--- config.mk ---
export PLATFORM = asap7
export DESIGN_NAME = button_events_flat
export DESIGN_NICKNAME = d
export VERILOG_FILES = /design/src/rtl/button_events_if.sv /design/src/rtl/button_events.sv /design/src/flat_wrapper.sv
export SDC_FILE = /design/constraint.sdc
export NUM_CORES = 1
export LEC_CHECK = 0
export ABC_AREA = 1
export BUFFER_PORTS_ARGS = -buffer_cell BUFx2_ASAP7_75t_R
export CORE_AREA = 1.2 1.2 11.4 11.6
export CORNER = TC
export DETAILED_ROUTE_END_ITERATION = 8
export DIE_AREA = 0 0 12.6 12.8
export GPL_TIMING_DRIVEN = 0
export PLACE_DENSITY = 0.72
export REMOVE_ABC_BUFFERS = 1
export SYNTH_ARGS = -nofsm -noshare
export SYNTH_HDL_FRONTEND = slang
export SYNTH_SLANG_ARGS = --single-unit
--- constraint.sdc ---
# times in ps, capacitances in fF
create_clock -name clk -period 880 [get_ports clk]
set_clock_uncertainty 10 [all_clocks]
set_input_delay 44 -clock clk [delete_from_list [all_inputs] [get_ports clk]]
set_output_delay 44 -clock clk [all_outputs]
set_load 10 [all_outputs]
--- src/rtl/button_events_if.sv ---
// button_events_if
//   Groups the pushbutton pin and the conditioned event outputs of
//   button_events into one bundle.
//   Signals:
//     btn           raw pushbutton pin (asynchronous, bouncing)
//     btn_level     debounced level, 1 = pressed
//     press         1-cycle pulse on debounced press
//     release_pulse 1-cycle pulse on debounced release ("release" is reserved)
//     short_click   1-cycle pulse on release when no long press fired
//     long_press    1-cycle pulse once per press after the long hold time
//     mode          3-bit pattern select
//   Modports:
//     master  the button_events side (consumes btn, drives the events)
//     slave   the pin / LED pattern logic side
`timescale 1ns/1ps
interface button_events_if;
    logic       btn;
    logic       btn_level;
    logic       press;
    logic       release_pulse;
    logic       short_click;
    logic       long_press;
    logic [2:0] mode;

    modport master (
        input  btn,
        output btn_level, press, release_pulse, short_click, long_press, mode
    );

    modport slave (
        output btn,
        input  btn_level, press, release_pulse, short_click, long_press, mode
    );
endinterface

--- src/rtl/button_events.sv ---
// button_events
//   Conditions one raw pushbutton into clean single-cycle events for the
//   LED pattern logic: 2-FF synchroniser, debouncer, short/long press
//   classifier and a 3-bit MODE register.
//   Parameters:
//     DEBOUNCE_CYCLES  synced cycles the input must differ before btn_level flips (>= 2)
//     LONG_CYCLES      cycles btn_level must stay pressed before long_press (>= 2)
//     ACTIVE_LOW       1: pin reads 0 when pressed; 0: pin reads 1 when pressed
//   Ports:
//     clk    system clock
//     rst_n  asynchronous active-low reset
//     bus    button_events_if.master (btn in; btn_level, press, release_pulse,
//            short_click, long_press, mode out)
`timescale 1ns/1ps
module button_events #(
    parameter int unsigned DEBOUNCE_CYCLES = 120000,
    parameter int unsigned LONG_CYCLES     = 12000000,
    parameter bit          ACTIVE_LOW      = 1'b1
) (
    input  logic            clk,
    input  logic            rst_n,
    button_events_if.master bus
);
    localparam int unsigned   DB_W      = $clog2(DEBOUNCE_CYCLES);
    localparam int unsigned   HOLD_W    = $clog2(LONG_CYCLES);
    localparam logic [DB_W-1:0]   DB_LAST   = DB_W'(DEBOUNCE_CYCLES - 1);
    localparam logic [HOLD_W-1:0] HOLD_LAST = HOLD_W'(LONG_CYCLES - 1);
    // Raw pin value while released; the sync flops reset to it so leaving
    // reset never looks like a press.
    localparam logic          RAW_IDLE  = ACTIVE_LOW;

    typedef enum logic [1:0] {
        IDLE = 2'd0,  // released
        HELD = 2'd1,  // pressed, long press not yet fired
        LONG = 2'd2   // pressed, long press fired
    } state_t;

    logic              sync1, sync2;
    logic              p_sync;
    logic [DB_W-1:0]   db_cnt;
    logic              level;
    logic              differ, db_done, rise, fall;

    state_t            state, state_n;
    logic [HOLD_W-1:0] hold_cnt, hold_n;
    logic [2:0]        mode, mode_n;
    logic              press, press_n;
    logic              rel, rel_n;
    logic              short_c, short_n;
    logic              long_p, long_n;

    // Synchroniser and debouncer
    assign p_sync  = sync2 ^ ACTIVE_LOW;
    assign differ  = (p_sync != level);
    assign db_done = differ && (db_cnt == DB_LAST);
    // rise/fall mark the edge on which btn_level flips, so the FSM can
    // register its pulses alongside the new level.
    assign rise    = db_done && !level;
    assign fall    = db_done && level;

    always_ff @(posedge clk or negedge rst_n) begin
        if (!rst_n) begin
            sync1  <= RAW_IDLE;
            sync2  <= RAW_IDLE;
            db_cnt <= '0;
            level  <= 1'b0;
        end else begin
            sync1 <= bus.btn;
            sync2 <= sync1;
            if (!differ) begin
                db_cnt <= '0;
            end else if (db_done) begin
                db_cnt <= '0;
                level  <= ~level;
            end else begin
                db_cnt <= db_cnt + 1'b1;
            end
        end
    end

    // Press classifier FSM
    always_ff @(posedge clk or negedge rst_n) begin
        if (!rst_n) begin
            state    <= IDLE;
            hold_cnt <= '0;
            mode     <= '0;
            press    <= 1'b0;
            rel      <= 1'b0;
            short_c  <= 1'b0;
            long_p   <= 1'b0;
        end else begin
            state    <= state_n;
            hold_cnt <= hold_n;
            mode     <= mode_n;
            press    <= press_n;
            rel      <= rel_n;
            short_c  <= short_n;
            long_p   <= long_n;
        end
    end

    always_comb begin
        state_n = state;
        hold_n  = hold_cnt;
        mode_n  = mode;
        press_n = 1'b0;
        rel_n   = 1'b0;
        short_n = 1'b0;
        long_n  = 1'b0;
        case (state)
            IDLE: begin
                if (rise) begin
                    state_n = HELD;
                    hold_n  = '0;
                    press_n = 1'b1;
                end
            end
            HELD: begin
                // A release landing on the hold terminal edge is a short click.
                if (fall) begin
                    state_n = IDLE;
                    rel_n   = 1'b1;
                    short_n = 1'b1;
                    mode_n  = mode + 3'd1;
                end else if (hold_cnt == HOLD_LAST) begin
                    state_n = LONG;
                    long_n  = 1'b1;
                    mode_n  = '0;
                end else begin
                    hold_n = hold_cnt + 1'b1;
                end
            end
            LONG: begin
                if (fall) begin
                    state_n = IDLE;
                    rel_n   = 1'b1;
                end
            end
            default: state_n = IDLE;
        endcase
    end

    assign bus.btn_level     = level;
    assign bus.press         = press;
    assign bus.release_pulse = rel;
    assign bus.short_click   = short_c;
    assign bus.long_press    = long_p;
    assign bus.mode          = mode;
endmodule

--- src/flat_wrapper.sv ---
// flat-port wrapper written by rule: the top's interface ports become plain ports
module button_events_flat 
#(
    parameter int unsigned DEBOUNCE_CYCLES = 120000,
    parameter int unsigned LONG_CYCLES     = 12000000,
    parameter bit          ACTIVE_LOW      = 1'b1
)
  (clk, rst_n, bus_btn, bus_btn_level, bus_press, bus_release_pulse, bus_short_click, bus_long_press, bus_mode);
  button_events_if bus_i ();
  input  logic clk;
  input  logic rst_n;
  input wire logic [$bits(bus_i.btn)-1:0] bus_btn;
  output wire logic [$bits(bus_i.btn_level)-1:0] bus_btn_level;
  output wire logic [$bits(bus_i.press)-1:0] bus_press;
  output wire logic [$bits(bus_i.release_pulse)-1:0] bus_release_pulse;
  output wire logic [$bits(bus_i.short_click)-1:0] bus_short_click;
  output wire logic [$bits(bus_i.long_press)-1:0] bus_long_press;
  output wire logic [$bits(bus_i.mode)-1:0] bus_mode;
  assign bus_i.btn = bus_btn;
  assign bus_btn_level = bus_i.btn_level;
  assign bus_press = bus_i.press;
  assign bus_release_pulse = bus_i.release_pulse;
  assign bus_short_click = bus_i.short_click;
  assign bus_long_press = bus_i.long_press;
  assign bus_mode = bus_i.mode;
  button_events #(.DEBOUNCE_CYCLES(DEBOUNCE_CYCLES), .LONG_CYCLES(LONG_CYCLES), .ACTIVE_LOW(ACTIVE_LOW)) u_core (.clk(clk), .rst_n(rst_n), .bus(bus_i));
endmodule
# == After elaboration in Yosys (flattened, before gate mapping) ==
# Index checks and enable logic that the tools add are counted.
# totals
ram_bits,0
reg_bits,53
latch_bits,0
memories,0
mem_bits_ro,0
output_inout_bits,8
# classes
n_shift,0
eq_ne,10
order_cmp,0
bitwise,2
n_reduce_logical,12
div_mod_pow,0
mul,0
add_sub_neg,3
mux,21
# ops
cell,count
2-to-1 mux 24 bit,3
case mux 24 bit (2 select lines),1
2-to-1 mux 17 bit,2
adder 24 x 1 -> 24 bit (second input constant),1
equality test 24 bit (second input constant),1
adder 17 x 1 -> 17 bit (second input constant),1
equality test 17 bit (second input constant),1
2-to-1 mux 1 bit,8
2-to-1 mux 2 bit,4
2-to-1 mux 3 bit,2
case mux 2 bit (3 select lines),1
inequality test 2 x 1 -> 1 bit (second input constant),2
inequality test 2 bit (second input constant),2
AND reduction 2 bit,2
AND reduction 4 bit,1
nonzero test 2 bit,2
adder 3 x 1 -> 3 bit (second input constant),1
logical AND 1 bit,3
inequality test 3 x 1 -> 1 bit (second input constant),1
AND reduction 3 bit,1
equality test 2 x 1 -> 1 bit (second input constant),1
equality test 2 bit (second input constant),1
logical NOT 2 bit,1
inverter 1 bit,2
3 further kinds,3

# == Longest topological paths before layout ==
# Gate-level depths: netlist of the first run.
# depth
ltp_word,6
mapped_depth,11
mapped_depth_nobuf,10

# == Worst setup path before layout of the first run ==
# Ideal clock, no wire load.
# synth_timing
path_type,register to register
startpoint,reg u_core.hold_cnt[1]
endpoint,reg u_core.hold_cnt[14]
setup_ps,23.5
path_slack_ps,546.8
stages_incl_launch_ff,10
period_less_slack_ps,333.2
arrival_ps,299.7
cell_sequence,DFFASRHQNx1 NOR2x2 NAND2x2 NOR2x2 NAND2x2 NOR2x1 OAI21x1 BUFx12f NAND2x2 NAND2x2
# synth_between
elab_chain_cells,4
# synth_lines
element,line,source
start: declaration,button_events.sv:45,"logic [HOLD_W-1:0] hold_cnt, hold_n;"
start signal: assignment,button_events.sv:93,hold_cnt <= hold_n;
adder 24 x 1 -> 24 bit,button_events.sv:130,hold_n = hold_cnt + 1'b1;
2-to-1 mux 24 bit,button_events.sv:125,end else if (hold_cnt == HOLD_LAST) begin
2-to-1 mux 24 bit,button_events.sv:120,if (fall) begin
case mux 24 bit (2 select lines),button_events.sv:110,case (state)
# Several ways; a longest one is shown, not always the timed one. The select of a mux whose other input is x is not followed.
# A chain may end at the register's enable or synchronous reset.

# == Worst setup path after layout of the first run ==
# layout_timing
startpoint,"reg u_core.level, in the netlist u_core.bus.btn_level"
endpoint,reg u_core.hold_cnt[23]
# layout_between
elab_chain_cells,5
# layout_lines
element,line,source
start: declaration,button_events.sv:41,logic level;
start signal: assignment,button_events.sv:74,level <= ~level;
inequality test 1 bit,button_events.sv:54,assign differ = (p_sync != level);
logical AND 1 bit,button_events.sv:55,assign db_done = differ && (db_cnt == DB_LAST);
logical AND 1 bit (on tied branches),"button_events.sv:59, button_events.sv:58",
inequality test 2 bit (no line) or inequality test 2 x 1 -> 1 bit (tied branches),n/a,
AND reduction 4 bit (no line) *,n/a,
# Every way passes the cells marked *; elsewhere a longest branch is shown, timed or not.

==> tab_implementation.tex, run 1 <==
\begin{tabular}{lr}
\hline
Metric & Value \\
\hline
\multicolumn{2}{l}{\textbf{Synthesis}} \\
\quad Most numerous cell in the Yosys netlist & NOR2x1 \\
\quad Leading cell types by total area after synthesis & DFFASRHQNx1, NOR2x1, NAND2x2, NAND3x1, NAND2x1 \\
\quad Post-synthesis average cell area & 0.138 um2 \\
\quad Library cell with the largest summed area after synthesis & DFFASRHQNx1 \\
\quad Cell variety after synth & 28 \\
\quad Share of the yosys chip area belonging to registers & 36.3\% \\
\quad Top cell types by occurrence after synthesis & NOR2x1, INVx1, DFFASRHQNx1, NAND2x1, NAND2x2 \\
\quad Flop and latch count out of synthesis & 53 \\
\quad Most frequently used flop master after synthesis & DFFASRHQNx1 \\
\quad Total standard cell area after synthesis & 55.3 um2 \\
\quad Portion of synthesized cell area occupied by the leading cell type & 36.3\% \\
\quad Gate Count Post-Synth & 401 \\
\quad Asr flop ratio synth & 100\% \\
\quad Count of synthesis-stage warnings from yosys & 1 \\
\multicolumn{2}{l}{\textbf{CTS}} \\
\quad Max Root-Sink Buffers & 2 \\
\quad Worst-skew pair later-pin latency & 62 ps \\
\quad Reg clk slew, reported paths & 52 ps \\
\quad Maximum level of the CTS H-tree & 2 \\
\quad Clock tree sinks & 53 \\
\quad Post-CTS setup-driven buffer insertion count & 0 \\
\quad CTS buffer count & 5 \\
\quad Master cell of the clock root buffer & BUFx2 \\
\quad Clock tree from TritonCTS & built \\
\multicolumn{2}{l}{\textbf{Global routing}} \\
\quad Via count of the first global-routing pass & 3062 \\
\quad Wire length of the first global-routing pass & 1420 um \\
\quad Pin count of the biggest net entering global routing & 54 \\
\quad Residual overflow from global routing & 0 \\
\quad GRT Total Usage & 6.57\% \\
\multicolumn{2}{l}{\textbf{Floorplanning}} \\
\quad Core region area & 101 um2 \\
\quad Die Span X & 12.6 um \\
\quad Height of the die & 12.8 um \\
\quad Num ports & 11 \\
\quad Starting utilization of the core area & 54.5\% \\
\quad Area of the die & 161 um2 \\
\quad Number of rows created at floorplan & 37 \\
\multicolumn{2}{l}{\textbf{Worst setup path}} \\
\quad Startpoint Class & register \\
\quad Maximum fanout along the worst path & 20 \\
\quad Worst setup path class & reg -> reg \\
\quad Worst endpoint required time & 912 ps \\
\quad Endpoint type of the worst setup path & register \\
\quad Arrival time reported for the critical path endpoint & 602 ps \\
\multicolumn{2}{l}{\textbf{Power and ir drop}} \\
\quad Internal power component & 0.0553 mW \\
\quad Combinational cell fraction of total power & 6.0\% \\
\quad Static power due to leakage & 43.9 nW \\
\quad Total power divided by cell area & 1370 mW/mm2 \\
\quad NetSw & 0.0280 mW \\
\quad Register share of total power & 47.6\% \\
\quad Clock network power share & 46.4\% \\
\quad Sw frac & 33.6\% \\
\quad Maximum resistive drop on vdd & 0.826 mV \\
\multicolumn{2}{l}{\textbf{Layout}} \\
\quad Layout fillers & 571 \\
\quad Count of non-filler cells in the finished layout & 541 \\
\quad Number of antenna cells inserted & 0 \\
\quad P\&R area growth vs syn & 9.91\% \\
\quad Layout cell share with drive strength beyond 1 & 22.1\% \\
\quad Final layout net count & 469 \\
\multicolumn{2}{l}{\textbf{STA}} \\
\quad Total setup violations reported at the end of the flow & 0 \\
\quad Relative slew margins & 12.3\% \\
\quad Aggregate negative setup slack & 0 ps \\
\quad Final critical-path required period & 571 ps \\
\quad Final count of hold timing violations & 0 \\
\quad Count of pins over their slew limit & 0 \\
\quad Post-route fraction of the period consumed by the critical path & 64.9\% \\
\quad Worst-margin pin slew & 281 ps \\
\quad Timing-limited maximum frequency & 1750 MHz \\
\quad Unrepaired setup endpoints after global routing & false \\
\quad Fin worst setup slack & 309 ps \\
\multicolumn{2}{l}{\textbf{Placement}} \\
\quad RePlAce Congestion & 0.545 \\
\quad Placed cell count & 530 \\
\quad Placement-stage worst setup slack & 316 ps \\
\quad Count of input and output buffers & 10 \\
\quad HPWL reported at the end of detailed placement & 611 um \\
\multicolumn{2}{l}{\textbf{Outcome}} \\
\quad Status & complete, no violations \\
\multicolumn{2}{l}{\textbf{Route}} \\
\quad Number of design-rule violations left by the first detailed-router iteration & 48 \\
\quad Detailed-route DRC error count & 0 \\
\quad Pre-antenna DRT Iters & 4 \\
\quad Final antenna-violating net count & 0 \\
\quad Post-DR wirelength/cell & 1.54 um \\
\quad Overall routed net length & 832 um \\
\quad Via count & 3364 \\
\quad Via density per instance & 6.22 \\
\multicolumn{2}{l}{\textbf{Job}} \\
\quad Maximum Capacitance Violations & 0 \\
\multicolumn{2}{l}{\textbf{Hold path}} \\
\quad Type of the tightest min-delay check & in -> reg \\
\hline
\end{tabular}
-- area by class of cell --
cell class	count	area (um2)	share of cell area, %
Clock inverter	1	0.102	0.168
Inverter	56	2.48	4.08
Timing Repair Buffer	16	1.50	2.47
Tie cell	53	2.32	3.81
Clock buffer	7	0.744	1.22
Tap cell	74	2.16	3.55
Sequential cell	53	20.1	33.1
Multi-Input combinational cell	281	31.4	51.6
-- state kept, by name (all words and copies together), names as in the netlist --
name,count
u_core.bus.btn_level,1
u_core.bus.long_press,1
u_core.bus.mode,3
u_core.bus.press,1
u_core.bus.release_pulse,1
u_core.bus.short_click,1
u_core.db_cnt,17
u_core.hold_cnt,24
u_core.state,2
u_core.sync1,1
u_core.sync2,1
-- routing by layer --
layer	vias to the layer above	track usage, %	wire, um
M1	1337	-	-
M2	1916	15.9	354
M3	100	13.1	418
M4	11	1.55	47
M5	0	1.44	11
M6	0	0	0
M7	-	0	0
-- what timing repair did --
action	in CTS	in global routing
resized for setup	0	0
hold buffers	3	0
endpoints found under the hold margin	1	0
-- path summary, 6_finish.rpt --
kind                                       from                   to  slack [ps]  depth (start not counted)
max in group asynchronous                 rst_n         u_core.sync2         745                          1
hold / removal                          bus_btn         u_core.sync1          12                          4
hold reg to reg                    u_core.sync1         u_core.sync2          36                          1
setup reg to reg           u_core.bus.btn_level  u_core.hold_cnt[23]         309                          8
setup / recovery           u_core.bus.btn_level  u_core.hold_cnt[23]         309                          8
min in group asynchronous                 rst_n  u_core.hold_cnt[19]          15                          1
-- layout by cell type, fill, tap and decap left out, types with 8 or more instances in the layout --
cell type    instances
AND2x2              16
AND3x1              14
AO21x1               9
AOI21x1             17
BUFx2               18
DFFASRHQNx1         53
INVx1               54
NAND2x1             41
NAND2x2             33
NAND3x1             29
NOR2x1              61
OA21x2              15
OAI21x1             15
TIEHIx1             53
XOR2x2               8
-- power groups by stage --
stage / clock network [mW] / logic [mW] / registers [mW]
after global routing: 0.0414 / 0.00540 / 0.0398
after global placement: 0 / 0.00472 / 0.0414
final: 0.0387 / 0.00498 / 0.0397
after floorplan: 0 / 0.00301 / 0.0413
after CTS: 0.0396 / 0.00497 / 0.0397
after detailed placement: 0 / 0.00474 / 0.0414
-- stage by stage --
stage / util (%) / hold WS [ps] / power (mW) / area, um2
6_report: 59.9 / 12.5 / 0.0834 / 60.8
5_1_grt: 59.9 / 8.69 / 0.0866 / 60.8
4_1_cts: 59.9 / 10.6 / 0.0843 / 60.8
3_5_place_dp: 58.9 / 37.4 / 0.0461 / 59.7
3_3_place_gp: 58.3 / 37.7 / 0.0461 / 59.2
2_1_floorplan: - / 7.33 / 0.0443 / 56.3
-- worst max-delay path, cell delays in order (launching register included) --
cell and delay [ps]:
DFFASRHQNx1 97, XNOR2x1 59, NAND2x2 35, NOR3x1 25, NAND3x1 125, OAI21x1 95, BUFx10 57, BUFx6f 27
OAI21x1 14
-- logic make-up after synthesis --
family	synth area share [%]
other cells	0.0791
xor+xnor	2.64
flops	36.3
simple gates	43.2
compound gates	10.9
buf+inv	6.83
Note: power is estimated with default switching activity, not from simulation.
==> inputs of run 2 (changes only) <==
--- a/config.mk
+++ b/config.mk
@@ -5,14 +5,14 @@
 export SDC_FILE = /design/constraint.sdc
 export NUM_CORES = 1
 export LEC_CHECK = 0
-export ABC_AREA = 1
+export ABC_AREA = 0
 export BUFFER_PORTS_ARGS = -buffer_cell BUFx2_ASAP7_75t_R
-export CORE_AREA = 1.2 1.2 11.4 11.6
+export CORE_AREA = 1.2 1.2 10.1 10.3
 export CORNER = TC
 export DETAILED_ROUTE_END_ITERATION = 8
-export DIE_AREA = 0 0 12.6 12.8
+export DIE_AREA = 0 0 11.3 11.5
 export GPL_TIMING_DRIVEN = 0
-export PLACE_DENSITY = 0.72
+export PLACE_DENSITY = 0.73
 export REMOVE_ABC_BUFFERS = 1
 export SYNTH_ARGS = -nofsm -noshare
 export SYNTH_HDL_FRONTEND = slang
==> constraint.sdc (replaced) <==
# times in ps, capacitances in fF
create_clock -name clk -period 570 [get_ports clk]
set_clock_uncertainty 10 [all_clocks]
set_input_delay 28.5 -clock clk [delete_from_list [all_inputs] [get_ports clk]]
set_output_delay 28.5 -clock clk [all_outputs]
set_load 10 [all_outputs]
==> run 2 against run 1 <==
Against the previous run: the flow now finishes with violations (negative hold slack); sequential share of layout area up 9.3 points; synthesized cell count fell by 29%; count of clock-buffer cells in the layout fell by 1; critical path depth unchanged; non-clock buffer count shrank 2; critical path type unchanged; critical endpoint is now u_core.hold_cnt[12]; largest cell class unchanged.
==> tab_implementation.tex, run 2 <==
\begin{tabular}{lr}
\hline
Metric & Value \\
\hline
\multicolumn{2}{l}{\textbf{Layout}} \\
\quad Final layout net count & 348 \\
\quad P\&R area growth vs syn & 11.6\% \\
\quad Footprint of the flip-flops and latches & 20.1 um2 \\
\quad Max FFs per register & 24 \\
\quad Top reg by flops & u\_core.hold\_cnt \\
\quad Largest registers & u\_core.hold\_cnt (24), u\_core.db\_cnt (17), u\_core.bus.mode (3) \\
\quad Top library cells by usage in the layout, fill and taps aside & DFFASRHQNx1, TIEHIx1, INVx1 \\
\quad Post-layout utilization of the core & 60.1\% \\
\quad Count of non-filler cells in the finished layout & 412 \\
\quad Post-layout instance area & 47.4 um2 \\
\quad Layout cell share with drive strength beyond 1 & 22.8\% \\
\quad Number of antenna cells inserted & 0 \\
\quad Area of the multi-input gates & 20.1 um2 \\
\quad Layout fillers & 427 \\
\multicolumn{2}{l}{\textbf{Worst setup path}} \\
\quad Arrival time reported for the critical path endpoint & 556 ps \\
\quad Cell-by-cell listing of the critical path & OR5x1 -> OR4x1 -> OA33x2 -> NAND2x1 -> AND2x4 -> INVx6 -> OA21x2 -> OAI22x1 \\
\quad Startpoint Class & register \\
\quad Slowest Stage Delay on Critical Path & 100 ps \\
\quad Worst-case register-to-register setup slack & 43 ps \\
\quad Worst setup path class & reg -> reg \\
\quad Endpoint type of the worst setup path & register \\
\quad Maximum fanout along the worst path & 20 \\
\quad CP max-delay cell & NAND2x1 \\
\quad Worst endpoint required time & 599 ps \\
\quad Endpoint of the worst register-to-register path & u\_core.hold\_cnt[12] \\
\quad Depth of the worst register-to-register path & 8 \\
\quad Crit Reg-Reg Startpoint & u\_core.db\_cnt[1] \\
\multicolumn{2}{l}{\textbf{Synthesis}} \\
\quad Count of synthesis-stage warnings from yosys & 1 \\
\quad Top cell types by occurrence after synthesis & DFFASRHQNx1, INVx1, OAI21x1, AND3x1 \\
\quad Post-synthesis average cell area & 0.150 um2 \\
\quad Most numerous cell in the Yosys netlist & DFFASRHQNx1 \\
\quad Library cell with the largest summed area after synthesis & DFFASRHQNx1 \\
\quad Portion of synthesized cell area occupied by the leading cell type & 47.3\% \\
\quad Asr flop ratio synth & 100\% \\
\quad Leading cell types by total area after synthesis & DFFASRHQNx1, OAI21x1, OR4x1, AND3x1, NAND2x1 \\
\quad Share of the yosys chip area belonging to registers & 47.3\% \\
\quad Flop and latch count out of synthesis & 53 \\
\quad Gate Count Post-Synth & 283 \\
\quad Cell variety after synth & 33 \\
\quad Most frequently used flop master after synthesis & DFFASRHQNx1 \\
\quad Total standard cell area after synthesis & 42.5 um2 \\
\multicolumn{2}{l}{\textbf{STA}} \\
\quad Count of pins over their slew limit & 0 \\
\quad Final count of hold timing violations & 2 \\
\quad Relative slew margins & 28.9\% \\
\quad Aggregate negative setup slack & 0 ps \\
\quad Post-route fraction of the period consumed by the critical path & 92.5\% \\
\quad Unrepaired setup endpoints after global routing & false \\
\quad Final hold slack & -0.824 ps \\
\quad Total setup violations reported at the end of the flow & 0 \\
\quad Timing-limited maximum frequency & 1900 MHz \\
\quad Fin worst setup slack & 43.0 ps \\
\quad Worst-margin pin slew & 227 ps \\
\quad Final critical-path required period & 527 ps \\
\multicolumn{2}{l}{\textbf{Power and ir drop}} \\
\quad Final total power & 0.125 mW \\
\quad Static power due to leakage & 32.7 nW \\
\quad Total power divided by cell area & 2630 mW/mm2 \\
\quad Maximum resistive drop on vdd & 1.04 mV \\
\multicolumn{2}{l}{\textbf{Route}} \\
\quad Via density per instance & 6.70 \\
\quad Post-DR wirelength/cell & 1.67 um \\
\quad Pre-antenna DRT Iters & 4 \\
\quad Final antenna-violating net count & 0 \\
\quad Overall routed net length & 687 um \\
\quad Number of design-rule violations left by the first detailed-router iteration & 67 \\
\quad Via count & 2759 \\
\quad Detailed-route DRC error count & 0 \\
\multicolumn{2}{l}{\textbf{Floorplanning}} \\
\quad Number of rows created at floorplan & 33 \\
\quad Num ports & 11 \\
\quad Area of the die & 130 um2 \\
\quad Die Span X & 11.3 um \\
\quad Height of the die & 11.5 um \\
\quad Core region area & 78.9 um2 \\
\quad Starting utilization of the core area & 53.8\% \\
\multicolumn{2}{l}{\textbf{Placement}} \\
\quad Placed cell count & 400 \\
\quad Area after detailed placement & 46.3 um2 \\
\quad Placement-stage worst setup slack & 55.4 ps \\
\quad HPWL reported at the end of detailed placement & 480 um \\
\quad RePlAce Congestion & 0.544 \\
\quad Count of input and output buffers & 10 \\
\multicolumn{2}{l}{\textbf{CTS}} \\
\quad Clock tree sinks & 53 \\
\quad Worst-skew pair later-pin latency & 61 ps \\
\quad Reg clk slew, reported paths & 52 ps \\
\quad CTS buffer count & 5 \\
\quad Maximum level of the CTS H-tree & 2 \\
\quad Cts-stage hold buffer count & 4 \\
\quad Master cell of the clock root buffer & BUFx2 \\
\quad Count of instances resized after the clock tree is built & 0 \\
\quad Clock tree from TritonCTS & built \\
\quad Max Root-Sink Buffers & 2 \\
\quad Post-CTS setup-driven buffer insertion count & 0 \\
\multicolumn{2}{l}{\textbf{Outcome}} \\
\quad Status & complete, but fails checks \\
\quad Failing checks & negative hold slack \\
\multicolumn{2}{l}{\textbf{Hold path}} \\
\quad Type of the tightest min-delay check & in -> async \\
\multicolumn{2}{l}{\textbf{Job}} \\
\quad Maximum Capacitance Violations & 0 \\
\multicolumn{2}{l}{\textbf{Global routing}} \\
\quad Pin count of the biggest net entering global routing & 54 \\
\quad Residual overflow from global routing & 0 \\
\quad Wire length of the first global-routing pass & 1150 um \\
\quad Via count of the first global-routing pass & 2490 \\
\quad GRT Total Usage & 6.68\% \\
\hline
\end{tabular}
==> run 2: area by class of cell <==
type                            instances  area share [%]
Clock buffer                            6            1.20
Tie cell                               53            4.89
Inverter                               24            2.37
Timing Repair Buffer                   14            2.15
Clock inverter                          2           0.431
Sequential cell                        53            42.4
Tap cell                               66            4.06
Multi-Input combinational cell        194            42.5
==> run 2: worst max-delay path by stage <==
stage	to	startpoint	slack, ps
after floorplan	u_core.hold_cnt[18]	u_core.db_cnt[1]	99
after global placement	u_core.hold_cnt[18]	u_core.db_cnt[1]	56
after detailed placement	u_core.hold_cnt[18]	u_core.db_cnt[1]	55
after CTS	u_core.hold_cnt[12]	u_core.db_cnt[1]	47
after global routing	u_core.hold_cnt[15]	u_core.db_cnt[1]	27
final	u_core.hold_cnt[12]	u_core.db_cnt[1]	43
==> run 2: cell families after synthesis <==
| family | after synthesis | synth area share (%) |
|---|---|---|
| AOI/OAI and AO/OA | 65 | 17.3 |
| and+or+nand+nor | 120 | 26.7 |
| xor gates and xnor gates | 9 | 3.40 |
| other | 1 | 0.103 |
| DFF | 53 | 47.3 |
| buffers and inverters | 35 | 5.15 |
==> run 2: report_power, final <==
| group | switching, mW | internal, mW |
|---|---|---|
| Sequential | 0.000849 | 0.0608 |
| Combinational | 0.00566 | 0.00173 |
| Clock | 0.0369 | 0.0186 |
==> run 2: worst max-delay path, delay by kind of cell (launching register included) <==
family	cells	cell delay [ps]
DFF	1	83
AOI/OAI and AO/OA	3	91
buffers and inverters	1	23
and+or+nand+nor	4	292
==> run 2: layer usage <==
metal	vias up	global-route usage (%)	wire length, um
M7	-	0	0
M6	0	0	0
M5	0	1.54	11
M4	9	1.41	58
M3	125	13.2	340
M2	1565	16.6	278
M1	1060	-	-
